**src/rtl/tx_engine_if.sv**
```systemverilog
// tx_engine_if -- host-side bus of the serial transmit engine.
//   load       host write strobe, one cycle
//   load_data  character to send, valid with load
//   bit10_9    frame bits 10:9 from the parity/eighth-bit decoder, valid with load
//   k          clocks per bit time, static during a frame
//   tx         serial line, idle high
//   txrdy      engine can accept a new load
//   line_break force the line low (present only with TX_BREAK_EN)
// Modports: master = host side, slave = engine side.
interface tx_engine_if #(
  parameter int BAUD_W = 19
);
  logic              load;
  logic [7:0]        load_data;
  logic [1:0]        bit10_9;
  logic [BAUD_W-1:0] k;
  logic              tx;
  logic              txrdy;
`ifdef TX_BREAK_EN
  logic              line_break;
`endif

`ifdef TX_BREAK_EN
  modport master (output load, load_data, bit10_9, k, line_break, input tx, txrdy);
  modport slave  (input load, load_data, bit10_9, k, line_break, output tx, txrdy);
`else
  modport master (output load, load_data, bit10_9, k, input tx, txrdy);
  modport slave  (input load, load_data, bit10_9, k, output tx, txrdy);
`endif
endinterface

```
**src/rtl/tx_engine.sv**
```systemverilog
// tx_engine -- 11-bit serial frame transmitter with programmable bit time.
// Frame order on tx: pad 1, start 0, load_data[0..6], bit10_9[0], bit10_9[1],
// each bit lasting max(k,1) clocks.
// Ports:
//   clk      system clock, rising edge
//   reset_n  synchronous active-low reset
//   bus      tx_engine_if.slave (load, load_data, bit10_9, k, tx, txrdy)
// Optional feature: define TX_BREAK_EN to add bus.line_break, which forces
// tx and txrdy low (registered) without disturbing the frame counters.
//
// state  | meaning
// S_IDLE | no frame in flight, shift register all ones, txrdy high
// S_SEND | frame shifting out, one shift per bit-time tick
module tx_engine #(
  parameter int BAUD_W = 19
) (
  input logic        clk,
  input logic        reset_n,
  tx_engine_if.slave bus
);

  typedef enum logic {S_IDLE, S_SEND} state_t;

  state_t            state, state_next;
  logic [10:0]       sr, sr_next;
  logic [BAUD_W-1:0] btc, btc_next;
  logic [3:0]        bc, bc_next;
  logic              tx_q;
  logic              txrdy_q;
  logic [BAUD_W-1:0] keff_m1;
  logic              btu;
  logic              accept;
  logic              unused_data7;

  assign unused_data7 = bus.load_data[7];

  // k=0 behaves as k=1, so the terminal count never underflows.
  assign keff_m1 = (bus.k == '0) ? '0 : bus.k - BAUD_W'(1);
  assign btu     = (state == S_SEND) && (btc == keff_m1);
  assign accept  = bus.load && txrdy_q;

  always_comb begin
    state_next = state;
    sr_next    = sr;
    btc_next   = btc;
    bc_next    = bc;
    case (state)
      S_IDLE: begin
        sr_next  = 11'h7FF;
        btc_next = '0;
        bc_next  = '0;
        if (accept) begin
          sr_next    = {bus.bit10_9[1], bus.bit10_9[0], bus.load_data[6:0], 1'b0, 1'b1};
          state_next = S_SEND;
        end
      end
      S_SEND: begin
        if (btu) begin
          sr_next  = {1'b1, sr[10:1]};
          btc_next = '0;
          if (bc == 4'd10) begin
            bc_next    = '0;
            state_next = S_IDLE;
          end else begin
            bc_next = bc + 4'd1;
          end
        end else begin
          btc_next = btc + BAUD_W'(1);
        end
      end
      default: state_next = S_IDLE;
    endcase
  end

  always_ff @(posedge clk) begin
    if (!reset_n) begin
      state   <= S_IDLE;
      sr      <= 11'h7FF;
      btc     <= '0;
      bc      <= '0;
      tx_q    <= 1'b1;
      txrdy_q <= 1'b1;
    end else begin
      state <= state_next;
      sr    <= sr_next;
      btc   <= btc_next;
      bc    <= bc_next;
`ifdef TX_BREAK_EN
      tx_q    <= bus.line_break ? 1'b0 : sr_next[0];
      txrdy_q <= (state_next == S_IDLE) && !bus.line_break;
`else
      // tx tracks sr[0] exactly; both update on the same edge.
      tx_q    <= sr_next[0];
      txrdy_q <= (state_next == S_IDLE);
`endif
    end
  end

  assign bus.tx    = tx_q;
  assign bus.txrdy = txrdy_q;

endmodule
```
**src/flat_wrapper.sv**
```systemverilog
// flat-port wrapper written by rule: the top's interface ports become plain ports
module tx_engine_flat 
#(
  parameter int BAUD_W = 19
)
  (clk, reset_n, bus_load, bus_load_data, bus_bit10_9, bus_k, bus_tx, bus_txrdy);
  tx_engine_if #(.BAUD_W(BAUD_W)) bus_i ();
  input logic clk;
  input logic reset_n;
  input wire logic [$bits(bus_i.load)-1:0] bus_load;
  input wire logic [$bits(bus_i.load_data)-1:0] bus_load_data;
  input wire logic [$bits(bus_i.bit10_9)-1:0] bus_bit10_9;
  input wire logic [$bits(bus_i.k)-1:0] bus_k;
  output wire logic [$bits(bus_i.tx)-1:0] bus_tx;
  output wire logic [$bits(bus_i.txrdy)-1:0] bus_txrdy;
  assign bus_i.load = bus_load;
  assign bus_i.load_data = bus_load_data;
  assign bus_i.bit10_9 = bus_bit10_9;
  assign bus_i.k = bus_k;
  assign bus_tx = bus_i.tx;
  assign bus_txrdy = bus_i.txrdy;
  tx_engine #(.BAUD_W(BAUD_W)) u_core (.clk(clk), .reset_n(reset_n), .bus(bus_i));
endmodule
```
**config.mk**
```make
export PLATFORM = asap7
export DESIGN_NAME = tx_engine_flat
export DESIGN_NICKNAME = d
export VERILOG_FILES = /design/src/rtl/tx_engine_if.sv /design/src/rtl/tx_engine.sv /design/src/flat_wrapper.sv
export SDC_FILE = /design/constraint.sdc
export NUM_CORES = 1
export LEC_CHECK = 0
export ABC_AREA = 1
export BUFFER_PORTS_ARGS = -buffer_cell BUFx2_ASAP7_75t_R
export CAP_MARGIN = 40
export CORE_MARGIN = 1
export CORE_UTILIZATION = 46
export CORNER = TC
export DETAILED_ROUTE_END_ITERATION = 12
export PLACE_DENSITY = 0.66
export SLEW_MARGIN = 20
export SYNTH_ARGS = -nofsm -noshare
export SYNTH_HDL_FRONTEND = slang
export SYNTH_SLANG_ARGS = --single-unit
export TNS_END_PERCENT = 100
```
**constraint.sdc**
```tcl
# times in ps, capacitances in fF
create_clock -name clk -period 820 [get_ports clk]
set_clock_uncertainty 5 [all_clocks]
set_input_delay 0 -clock clk [delete_from_list [all_inputs] [get_ports clk]]
set_output_delay 0 -clock clk [all_outputs]
set_load 2 [all_outputs]
```
Word level (Yosys, flattened, before mapping):

Index checks and enable logic that the tools add are counted.

* bitwise logic cells: 2
* $add $sub $neg: 3
* eq/ne operators: 3
* reductions and logical operators: 3
* mux-type cells: 13

Operators by type and width (number)
* two-way mux 19 bit: 2
* one-hot mux 19 bit (2 select lines): 1
* two-way mux 11 bit: 2
* one-hot mux 11 bit (2 select lines): 1
* adder 19 x 1 -> 19 bit, second input constant: 1
* == test 19 bit: 1
* logical NOT 19 bit: 1
* subtractor 19 x 1 -> 19 bit, second input constant: 1
* two-way mux 4 bit: 2
* one-hot mux 4 bit (2 select lines): 1
* adder 4 x 1 -> 4 bit, second input constant: 1
* == test 4 bit, second input constant: 1
* two-way mux 1 bit: 3
* logical AND 1 bit: 2
* != test 2 bit, second input constant: 1
* NOT 1 bit: 2
* one-hot mux 1 bit (2 select lines): 1

* input port bits: 32
* bits in registers: 36
* output and inout bits: 2

Longest topological paths before layout:

Gate-level depths: netlist of run 1.

* depth in word-level cells: 7
* depth in mapped cells: 15

Least setup slack after synthesis of run 1:

Ideal clock, no wire load.

* path kind: register -> register
* from: reg u_core.btc[1]
* to: reg u_core.btc[14]
* library setup time: 18.9 ps
* data arrival time: 341.4 ps
* path slack: 454.7 ps
* stages on the path, launching flop included: 12
* cells stage by stage: DFFHQNx1 > NOR2x1 > NAND2x1 > OR3x1 > NOR2x1 > AND3x1 > NAND2x1 > NOR2x1 > INVx1 > OR3x1 > NAND2x1 > AND3x4

* longest elaborated chain between the ends: 4

RTL lines
* start, declared: RTL line tx_engine.sv:26 `logic [BAUD_W-1:0] btc, btc_next;`
* start signal, assigned: RTL line tx_engine.sv:86 `btc <= btc_next;`
* parallel branches: the longest is 2 deep, another holds adder 19 x 1 -> 19 bit
* two-way mux 19 bit (*): RTL line tx_engine.sv:58 `if (btu) begin`
* one-hot mux 19 bit (2 select lines) (*): RTL line tx_engine.sv:47 `case (state)`

Every way passes the cells marked *.
A chain may end at the register's enable or synchronous reset.

Worst setup path in the final report of run 1:

* from: reg u_core.btc[1]
* to: reg u_core.btc[15]

The elaborated chain is that of the path after synthesis.

==> results of run 1 <==
## cell type report
cell class,count,area (µm²)
Clock buffer,7,0.598
Fill cell,567,47.5
Inverter,68,3.08
Multi-Input combinational cell,281,33.4
Sequential cell,36,10.5
Tap cell,74,2.16
Timing Repair Buffer,56,4.23
## flip-flops by register name, indices dropped and copies added, names as in the netlist
| register | flops |
|---|---|
| u_core.btc | 19 |
| u_core.sr | 10 |
| u_core.bc | 4 |
| u_core.bus.tx | 1 |
| u_core.bus.txrdy | 1 |
| u_core.state | 1 |
## power groups by stage
stage / Sequential, mW / Clock (mW) / Combinational (mW)
floorplan: 0.0580 / 0 / 0.0306
global placement: 0.0586 / 0 / 0.0352
detailed placement: 0.0586 / 0 / 0.0360
CTS: 0.0563 / 0.0284 / 0.0378
global route: 0.0564 / 0.0296 / 0.0396
finish: 0.0563 / 0.0278 / 0.0375
## logic make-up after synthesis
| logic type | after synthesis |
|---|---|
| AO/OA/AOI/OAI | 70 |
| AND/OR/NAND/NOR | 177 |
| XOR/XNOR | 34 |
| flip-flops | 36 |
| buffers and inverters | 76 |
## worst max-delay path, delay by kind of cell (launching register included)
family,cells,cell delay (ps)
AND/OR/NAND/NOR,9,265
flip-flops,1,74
buffers and inverters,2,37
## layout by cell type, fill, tap and decap left out
cell type / n
NOR3x1: 4
XOR2x1: 1
OR4x1: 1
NOR2x1: 48
AND4x1: 1
NOR2x2: 7
OR3x1: 3
INVx2: 4
AO21x2: 1
INVx4: 1
DFFHQNx1: 36
NAND2x1: 55
AOI21x1: 28
INVx1: 63
XOR2x2: 25
AND3x4: 13
OA21x2: 1
BUFx4f: 2
NAND2x2: 14
BUFx6f: 2
OR2x2: 3
AND3x1: 6
XNOR2x1: 1
AND2x2: 12
AO21x1: 5
XNOR2x2: 7
OA22x2: 8
OAI21x1: 27
NAND3x2: 3
NAND3x1: 7
BUFx2: 59
## how the worst max path moves through the flow
| stage | from | end | slack [ps] | depth (start not counted) |
|---|---|---|---|---|
| finish | u_core.btc[1] | u_core.btc[15] | 426 | 11 |
| detailed placement | bus_k[0] | u_core.sr[10] | 409 | 13 |
| floorplan | u_core.btc[1] | u_core.btc[14] | 455 | 11 |
| CTS | u_core.btc[1] | u_core.btc[15] | 423 | 11 |
| global placement | bus_k[0] | u_core.btc[7] | 348 | 13 |
| global route | u_core.btc[1] | u_core.btc[15] | 408 | 11 |
## metal layers
metal	GRT usage, %	vias up	share of wire, %
M6	0	0	0
M4	1.71	28	3.9
M5	1.91	0	3.6
M1	-	1324	-
M2	14.7	1566	46
M3	12.5	60	47
M7	0	-	0
## stage by stage
stage	std cells	power [mW]	setup slack [ps]	hold WS, ps	instance area (µm²)
2_1_floorplan	393	0.0886	455	-4.13	48.0
3_3_place_gp	491	0.0938	348	24.3	51.4
3_5_place_dp	493	0.0946	409	24.2	51.7
4_1_cts	522	0.122	423	8.24	53.9
5_1_grt	522	0.126	408	9.97	53.9
6_report	522	0.122	426	9.87	53.9
==> impl_metrics.tcl, run 1 <==
set metrics [dict create \
    setup.worst_path.end_class "flip-flop" \
    layout-drive-gt1-share_pct 36.2 \
    grtUsageTotal_pct 6.33 \
    crit_required_ps 857 \
    timing.critical_path.slowest_stage_cell "DFFHQNx1" \
    maximum_number_of_pins_on_one_net_before_global_route_repair 14 \
    routed-wl-m3_um 340 \
    setup_viol 0 \
    ys_ff_latch 36 \
    tns_ps 0 \
    dieArea_um2 149 \
    yosysMostFrequentCell "INVx1" \
    cts.root.buffer_cell "BUFx2" \
    synth_top_cells_by_count "INVx1 (63), NAND2x1 (55), NOR2x1 (48)" \
    synth_top_cell_area_share_pct 21.9 \
    internal-power_uw 81.7 \
    clk_pin_slew_ps 34 \
    holdCritStartpoint "reset_n" \
    areaGrowthSynthToFinish_pct 12.4 \
    timing.final.crit_period_ps 394 \
    powerDensity_nw_per_um2 2260 \
    worstHoldPathCells 6 \
    clockBufferDepth 2 \
    antenna_violating_nets_post_route 0 \
    outcome "complete, no violations" \
    floorplan_core_area_um2 101 \
    insertion_delay_ps 53 \
    worstReg2RegEnd "u_core.btc[15]" \
    cts_tree "built" \
    syn_inst 393 \
    post_synthesis_compound_gate_area_fraction_pct 17.1 \
    worst-r2r-setup-slack_ps 426 \
    number_of_nets_at_the_end_of_the_flow 480 \
    synthXorXnorAreaFrac_pct 11.4 \
    post_cts.repair.setup_buffers 0 \
    rsz0062_at_grt "false" \
    detail_route.wl_per_cell_um 1.39 \
    worst-path-max-fanout 5 \
    timing_hold_violations_final 0 \
    synth_top_area_cell "DFFHQNx1" \
    yosys.area_share.adder_pct 0 \
    io_pins 34 \
    detailed_place_hpwl_um 619 \
    yosysUniqueCellTypes 32 \
    critical_path.cell_chain "NOR2x1 -> NAND2x1 -> OR3x1 -> NOR2x1 -> AND3x1 -> NAND2x1 -> INVx1 -> AND3x1 -> INVx1 -> NAND2x1 -> AND3x4" \
    slew_violations 0 \
    standard_cell_rows 37 \
    drv_cap 0 \
    top_cells_by_area_in_the_synthesized_netlist "DFFHQNx1 (22%), NAND2x1 (10%), NOR2x1 (8.8%), XOR2x2 (8.4%), AOI21x1 (6.8%)" \
    detail_route.first_pass.iterations 3 \
    drt-total-wl_um 726 \
    routedLengthm2_um 331 \
    timing_worst_slew_pin_value_ps 138 \
    die-height_um 12.2 \
    yosysSeqAreaShare_pct 21.9 \
    clock_tree.htree_level_count 2 \
    diodes 0 \
    io_buffer_count 32 \
    power.static_leakage_nw 42.4 \
    overall_overflow_remaining_after_global_route 0 \
    initial_utilization_pct 47.3 \
    fmax_mhz 2540 \
    die-width_um 12.2 \
    drc_errors 0 \
    worst_path_largest_cell_delay_ps 74 \
    first_global_vias 3024 \
    synth_fp_nets 425 \
    crit_path_start_kind "flip-flop" \
    hp-class "input port to flip-flop" \
    r2r_depth 11 \
    comb_power_share_pct 30.9 \
    cts.repair.resized 0 \
    holdPathEnd "u_core.bus.tx" \
    fin_crit_sh_pct 48.0 \
    slew_headroom_pct 56.9 \
    cp_data_arrival_time_ps 431 \
    critical_path.reg2reg.startpoint "u_core.btc[1]" \
    yosys_most_used_dff "DFFHQNx1" \
    drt_iter0_markers 11 \
    grt_pass1_wl_um 1260 \
    final_estimated_routing_congestion_in_global_placement 0.526 \
    irDropWorstVdd_mv 0.852 \
    synthSimpleGateAreaFrac_pct 41.0 \
    netSwitchingPower_uw 39.9 \
    p_clk_share_pct 22.9 \
    total_cts_buffers 5 \
    synth_async_sr_flop_share_pct 0 \
    worst-setup-path-type "flip-flop to flip-flop" \
    routed_via_density 5.70 \
    numClockSinks 36 \
    ys.warnings.count 1 \
    routed_vias 2978 \
    cpMostUsedCell "NAND2x1" \
    post_synth.cell_area_avg_um2 0.122 \
    synthesis.area_um2 48.0 \
    final_util_pct 53.2 \
    switching_share_pct 32.8 \
    combinational_family_with_the_most_area_after_synthesis "simple AND/OR/NAND/NOR gates" \
    cts_hold_buffers 22 \
    detailroute.wirelength.m4_um 28 \
    power_frac_seq_pct 46.3 \
]
(Power assumes the default switching activity.)
==> inputs of run 2 (changes only) <==
--- a/config.mk
+++ b/config.mk
@@ -5,14 +5,14 @@
 export SDC_FILE = /design/constraint.sdc
 export NUM_CORES = 1
 export LEC_CHECK = 0
-export ABC_AREA = 1
+export ABC_AREA = 0
 export BUFFER_PORTS_ARGS = -buffer_cell BUFx2_ASAP7_75t_R
 export CAP_MARGIN = 40
 export CORE_MARGIN = 1
 export CORE_UTILIZATION = 46
 export CORNER = TC
 export DETAILED_ROUTE_END_ITERATION = 12
-export PLACE_DENSITY = 0.66
+export PLACE_DENSITY = 0.67
 export SLEW_MARGIN = 20
 export SYNTH_ARGS = -nofsm -noshare
 export SYNTH_HDL_FRONTEND = slang
==> constraint.sdc (replaced) <==
# times in ps, capacitances in fF
create_clock -name clk -period 413 [get_ports clk]
set_clock_uncertainty 5 [all_clocks]
set_input_delay 0 -clock clk [delete_from_list [all_inputs] [get_ports clk]]
set_output_delay 0 -clock clk [all_outputs]
set_load 2 [all_outputs]
==> run 2 against run 1 <==
Cell area shrank 12%. Maximum frequency shrank 2.5%. First-iteration DRC count grew to 3.0 times the previous value. Core utilization rose by 2.0 points. Clock power up 110%. Critical endpoint is now u_core.btc[18]. Largest power group unchanged.
==> impl_metrics.tcl, run 2 <==
set metrics [dict create \
    ys.warnings.count 1 \
    comb_power_share_pct 26.4 \
    areaGrowthSynthToFinish_pct 16.6 \
    drc_errors 0 \
    drv_cap 0 \
    maximum_number_of_pins_on_one_net_before_global_route_repair 20 \
    routedLengthm2_um 308 \
    worst-path-max-fanout 4 \
    hold-worst-slack_ps 4.29 \
    first_global_vias 2926 \
    slew_violations 0 \
    routed_via_density 6.62 \
    syn_inst 318 \
    finish.instance_area_um2 47.3 \
    io_pins 34 \
    internal-power_uw 162 \
    floorplan_core_area_um2 85.8 \
    rsz0062_at_grt "false" \
    routed-wl-m3_um 359 \
    regMostFlops "u_core.btc" \
    diodes 0 \
    drt-total-wl_um 734 \
    grt_pass1_wl_um 1230 \
    post_synth.cell_area_avg_um2 0.128 \
    total_cts_buffers 5 \
    p_clk_share_pct 25.3 \
    setup.worst_path.end_class "flip-flop" \
    final_estimated_routing_congestion_in_global_placement 0.534 \
    cts.root.buffer_cell "BUFx2" \
    overall_overflow_remaining_after_global_route 0 \
    standard_cell_rows 34 \
    cts_tree "built" \
    synth_top_cell_area_share_pct 25.9 \
    io_buffer_count 32 \
    grtUsageTotal_pct 7.33 \
    synth_fp_nets 350 \
    worst-setup-path-type "flip-flop to flip-flop" \
    reg_top3 "u_core.btc (19), u_core.sr (10), u_core.bc (4)" \
    detailroute.wirelength.m4_um 49 \
    top_cells_by_area_in_the_synthesized_netlist "DFFHQNx1 (26%), AO211x2 (5.2%), NAND2x1 (5.2%), OR3x1 (4.5%), XOR2x2 (4.3%)" \
    number_of_nets_at_the_end_of_the_flow 416 \
    clk_pin_slew_ps 36 \
    outcome "complete, no violations" \
    fin_crit_sh_pct 97.8 \
    setup_viol 0 \
    clockBufferDepth 2 \
    die-height_um 11.4 \
    final_critical_path_setup_slack_ps 9.14 \
    yosys_most_used_dff "DFFHQNx1" \
    timing_hold_violations_final 0 \
    layout-drive-gt1-share_pct 46.5 \
    cp_data_arrival_time_ps 441 \
    power_frac_seq_pct 48.3 \
    worst-r2r-setup-slack_ps 9 \
    fill_cells 452 \
    top_layer "M5" \
    synth_top_cells_by_count "DFFHQNx1 (36), INVx1 (36), NAND2x1 (24)" \
    irDropWorstVdd_mv 2.11 \
    insertion_delay_ps 53 \
    fmax_mhz 2480 \
    drt_iter0_markers 33 \
    switching_share_pct 28.5 \
    crit_required_ps 450 \
    synth_top_area_cell "DFFHQNx1" \
    layout.cells.most_common_list "BUFx2 (58), INVx1 (36), DFFHQNx1 (36)" \
    antenna_violating_nets_post_route 0 \
    crit_path_start_kind "flip-flop" \
    detail_route.first_pass.iterations 3 \
    placed_cell_area_um2 44.8 \
    detailed_place_hpwl_um 562 \
    yosysUniqueCellTypes 38 \
    power.static_leakage_nw 40.7 \
    final_util_pct 55.1 \
    numClockSinks 36 \
    die-width_um 11.4 \
    timing.final.crit_period_ps 404 \
    final_common_cell "BUFx2" \
    powerDensity_nw_per_um2 4790 \
    dieArea_um2 130 \
    hp-class "input port to flip-flop" \
    tns_ps 0 \
    preCtsSetupSlack_ps 2.06 \
    clock_tree.htree_level_count 2 \
    netSwitchingPower_uw 64.6 \
    yosysSeqAreaShare_pct 25.9 \
    max_reg_flops 19 \
    ys_ff_latch 36 \
    synth_async_sr_flop_share_pct 0 \
    synthesis.area_um2 40.6 \
    routed_vias 3000 \
    initial_utilization_pct 47.3 \
    timing_worst_slew_pin_value_ps 101 \
    slew_headroom_pct 68.5 \
    detail_route.wl_per_cell_um 1.62 \
]
==> run 2: per-stage QoR <==
step / instances / total power [mW]
6_report: 453 / 0.226
2_1_floorplan: 318 / 0.160
5_1_grt: 453 / 0.233
3_5_place_dp: 421 / 0.170
4_1_cts: 447 / 0.227
3_3_place_gp: 421 / 0.170
==> run 2: cell type report <==
class | count | area [µm²] | area share, %
clock buffers | 7 | 0.598 | 1.26
clock inverters | 1 | 0.0729 | 0.154
inverters | 36 | 1.57 | 3.33
multi-input cells | 227 | 26.5 | 56.1
flip-flops and latches | 36 | 10.5 | 22.2
well taps | 68 | 1.98 | 4.19
repair buffers | 78 | 6.05 | 12.8
==> run 2: power by group through the flow <==
stage | Sequential (mW) | Clock [mW] | Combinational, mW
after floorplan | 0.114 | 0 | 0.0457
after global placement | 0.114 | 0 | 0.0557
after detailed placement | 0.114 | 0 | 0.0559
after CTS | 0.109 | 0.0582 | 0.0592
after global routing | 0.109 | 0.0614 | 0.0624
final | 0.109 | 0.0573 | 0.0597
==> run 2: worst paths after layout <==
path,cells after the start,endpoint,from
worst min register to register,1,u_core.bc[3],u_core.bc[3]
worst max register to register,8,u_core.btc[18],u_core.btc[3]
worst min-delay path,4,u_core.sr[10],bus_bit10_9[1]
worst max-delay path,8,u_core.btc[18],u_core.btc[3]
==> run 2: cells by family after synthesis <==
family,share of synthesized area (%)
xor+xnor,8.34
simple gates,30.1
compound gates,26.9
buf+inv,8.77
flops,25.9
==> run 2: worst max-delay path: stages, from the launching register on <==
cell and delay (ps):
DFFHQNx1 60, OR5x1 53, OR5x1 56, OR5x1 58, OR3x1 42, OR3x1 38
OR2x2 29, XOR2x2 34, AND2x4 18
==> run 2: routing by layer <==
layer / up-vias / global-route usage, %
M4: 14 / 2.11
M6: 0 / 0
M7: - / 0
M2: 1614 / 15.9
M1: 1264 / -
M3: 108 / 15.4
M5: 0 / 2.05
==> run 2: repair_timing <==
action / in CTS / in global routing
hold buffers: 18 / 3
endpoints found under the setup margin: 0 / 1
setup buffers: 0 / 3
resized for setup: 0 / 0
endpoints found under the hold margin: 15 / 3
==> inputs of run 3 (changes only) <==
--- a/config.mk
+++ b/config.mk
@@ -9,10 +9,10 @@
 export BUFFER_PORTS_ARGS = -buffer_cell BUFx2_ASAP7_75t_R
 export CAP_MARGIN = 40
 export CORE_MARGIN = 1
-export CORE_UTILIZATION = 46
+export CORE_UTILIZATION = 60
 export CORNER = TC
 export DETAILED_ROUTE_END_ITERATION = 12
-export PLACE_DENSITY = 0.67
+export PLACE_DENSITY = 0.83
 export SLEW_MARGIN = 20
 export SYNTH_ARGS = -nofsm -noshare
 export SYNTH_HDL_FRONTEND = slang
==> run 3 against run 2 <==
Cell count shrank 2.6%. Critical endpoint unchanged. Worst hold slack improved by 3.3 ps. Non-clock buffer count decreased by 4.
==> impl_metrics.tcl, run 3 (same netlist as run 2, synthesis figures left out) <==
set metrics [dict create \
    category_of_cells_accounting_for_the_largest_share_of_critical_path_delay "simple AND/OR/NAND/NOR gates" \
    io_buffer_count 32 \
    die-width_um 10.2 \
    worst-path-max-fanout 4 \
    clk_pin_slew_ps 36 \
    slew_headroom_pct 67.4 \
    critical_path_buf_inv_count 0 \
    cp_data_arrival_time_ps 437 \
    placed_cell_area_um2 44.5 \
    maximum_number_of_pins_on_one_net_before_global_route_repair 20 \
    hp-class "input port to flip-flop" \
    grt_pass1_wl_um 1290 \
    multiInputGateArea_um2 26.5 \
    hold-worst-slack_ps 7.55 \
    reg_top3 "u_core.btc (19), u_core.sr (10), u_core.bc (4)" \
    timing.final.crit_period_ps 398 \
    cpMostUsedCell "OR5x1" \
    overall_overflow_remaining_after_global_route 0 \
    cts.root.buffer_cell "BUFx2" \
    irDropWorstVdd_mv 1.65 \
    detail_route.wl_per_cell_um 1.76 \
    fin_crit_sh_pct 96.4 \
    max_reg_flops 19 \
    routed_vias 3108 \
    critical_path.cell_chain "OR5x1 -> OR5x1 -> OR5x1 -> OR3x1 -> OR3x1 -> OR2x2 -> XOR2x2 -> AND2x4" \
    die-height_um 10.2 \
    power.static_leakage_nw 40.3 \
    cts_hold_buffers 18 \
    setup_viol 0 \
    setup.worst_path.end_class "flip-flop" \
    detail_route.first_pass.iterations 4 \
    total_cts_buffers 5 \
    timing_hold_violations_final 0 \
    diodes 0 \
    final_common_cell "BUFx2" \
    grtUsageTotal_pct 9.62 \
    drc_errors 0 \
    outcome "complete, no violations" \
    fill_cells 345 \
    antenna_violating_nets_post_route 0 \
    total_power_uw 240 \
    number_of_nets_at_the_end_of_the_flow 412 \
    powerDensity_nw_per_um2 5120 \
    fmax_mhz 2510 \
    finish.instance_area_um2 46.9 \
    first_global_vias 3082 \
    areaGrowthSynthToFinish_pct 15.6 \
    timing.critical_path.slowest_stage_cell "DFFHQNx1" \
    cts.repair.resized 0 \
    layout-drive-gt1-share_pct 45.9 \
    standard_cell_rows 30 \
    routed_via_density 7.05 \
    worst-setup-path-type "flip-flop to flip-flop" \
    detailed_place_hpwl_um 578 \
    regMostFlops "u_core.btc" \
    insertion_delay_ps 54 \
    drv_cap 0 \
    crit_required_ps 452 \
    clockBufferDepth 2 \
    initial_utilization_pct 61.4 \
    drt_iter0_markers 66 \
    post_cts.repair.setup_buffers 0 \
    final_estimated_routing_congestion_in_global_placement 0.549 \
    drt-total-wl_um 777 \
    layout.cells.most_common_list "BUFx2 (58), INVx1 (36), DFFHQNx1 (36)" \
    io_pins 34 \
    timing_worst_slew_pin_value_ps 104 \
    slew_violations 0 \
    clock_tree.htree_level_count 2 \
    floorplan_core_area_um2 66.0 \
    dieArea_um2 104 \
    regArea_um2 10.5 \
    rsz0062_at_grt "false" \
    crit_path_start_kind "flip-flop" \
    worst_path_largest_cell_delay_ps 60 \
    numClockSinks 36 \
    cts_tree "built" \
]
[run 3: cell count changes in the layout (fill, tap and decap cells not counted), sizes merged]
cell	change
BUF	-4
[run 3: cell type report]
cell class                      count  share of cell area (%)
Clock buffer                        7                    1.65
Clock inverter                      1                   0.218
Timing Repair Buffer               74                    12.2
Inverter                           36                    3.36
Sequential cell                    36                    22.4
Multi-Input combinational cell    227                    56.5
Tap cell                           60                    3.73
[run 3: path summary, 6_finish.rpt]
check	cells after the start	endpoint	startpoint	slack, ps
worst max-delay path	8	u_core.btc[18]	u_core.btc[4]	15
worst min-delay path	4	u_core.sr[10]	bus_bit10_9[1]	8
worst max register to register	8	u_core.btc[18]	u_core.btc[4]	15
worst min register to register	1	u_core.bc[3]	u_core.bc[3]	49
[run 3: power breakdown]
group	leakage, nW	switching (mW)	total [mW]	internal, mW
Clock	1.08	0.0365	0.0706	0.0341
Combinational	31.3	0.0277	0.0591	0.0314
Sequential	7.90	0.00248	0.110	0.108
Total	40.3	0.0667	0.240	0.173
[run 3: through the flow]
step / cells / worst slack, ps / setup TNS, ps / util (%)
after floorplan: 318 / -2.80 / -2.80 / -
after global placement: 412 / 5.06 / 0 / 67.4
after detailed placement: 412 / 0.279 / 0 / 67.4
after CTS: 438 / 15.7 / 0 / 70.7
after global routing: 441 / 4.74 / 0 / 71.0
final: 441 / 15.0 / 0 / 71.0
[run 3: tightest hold or removal path, cell delays in order]
cell    delay, ps
BUFx2          14
BUFx2          17
BUFx2          16
OA33x2         19
[run 3: metal layers]
layer	track usage, %	routed length (µm)	vias up
M6	0	0	0
M7	0	0	-
M5	2.96	25	0
M4	2.24	56	22
M2	20.1	287	1674
M1	-	-	1256
M3	21.1	408	156
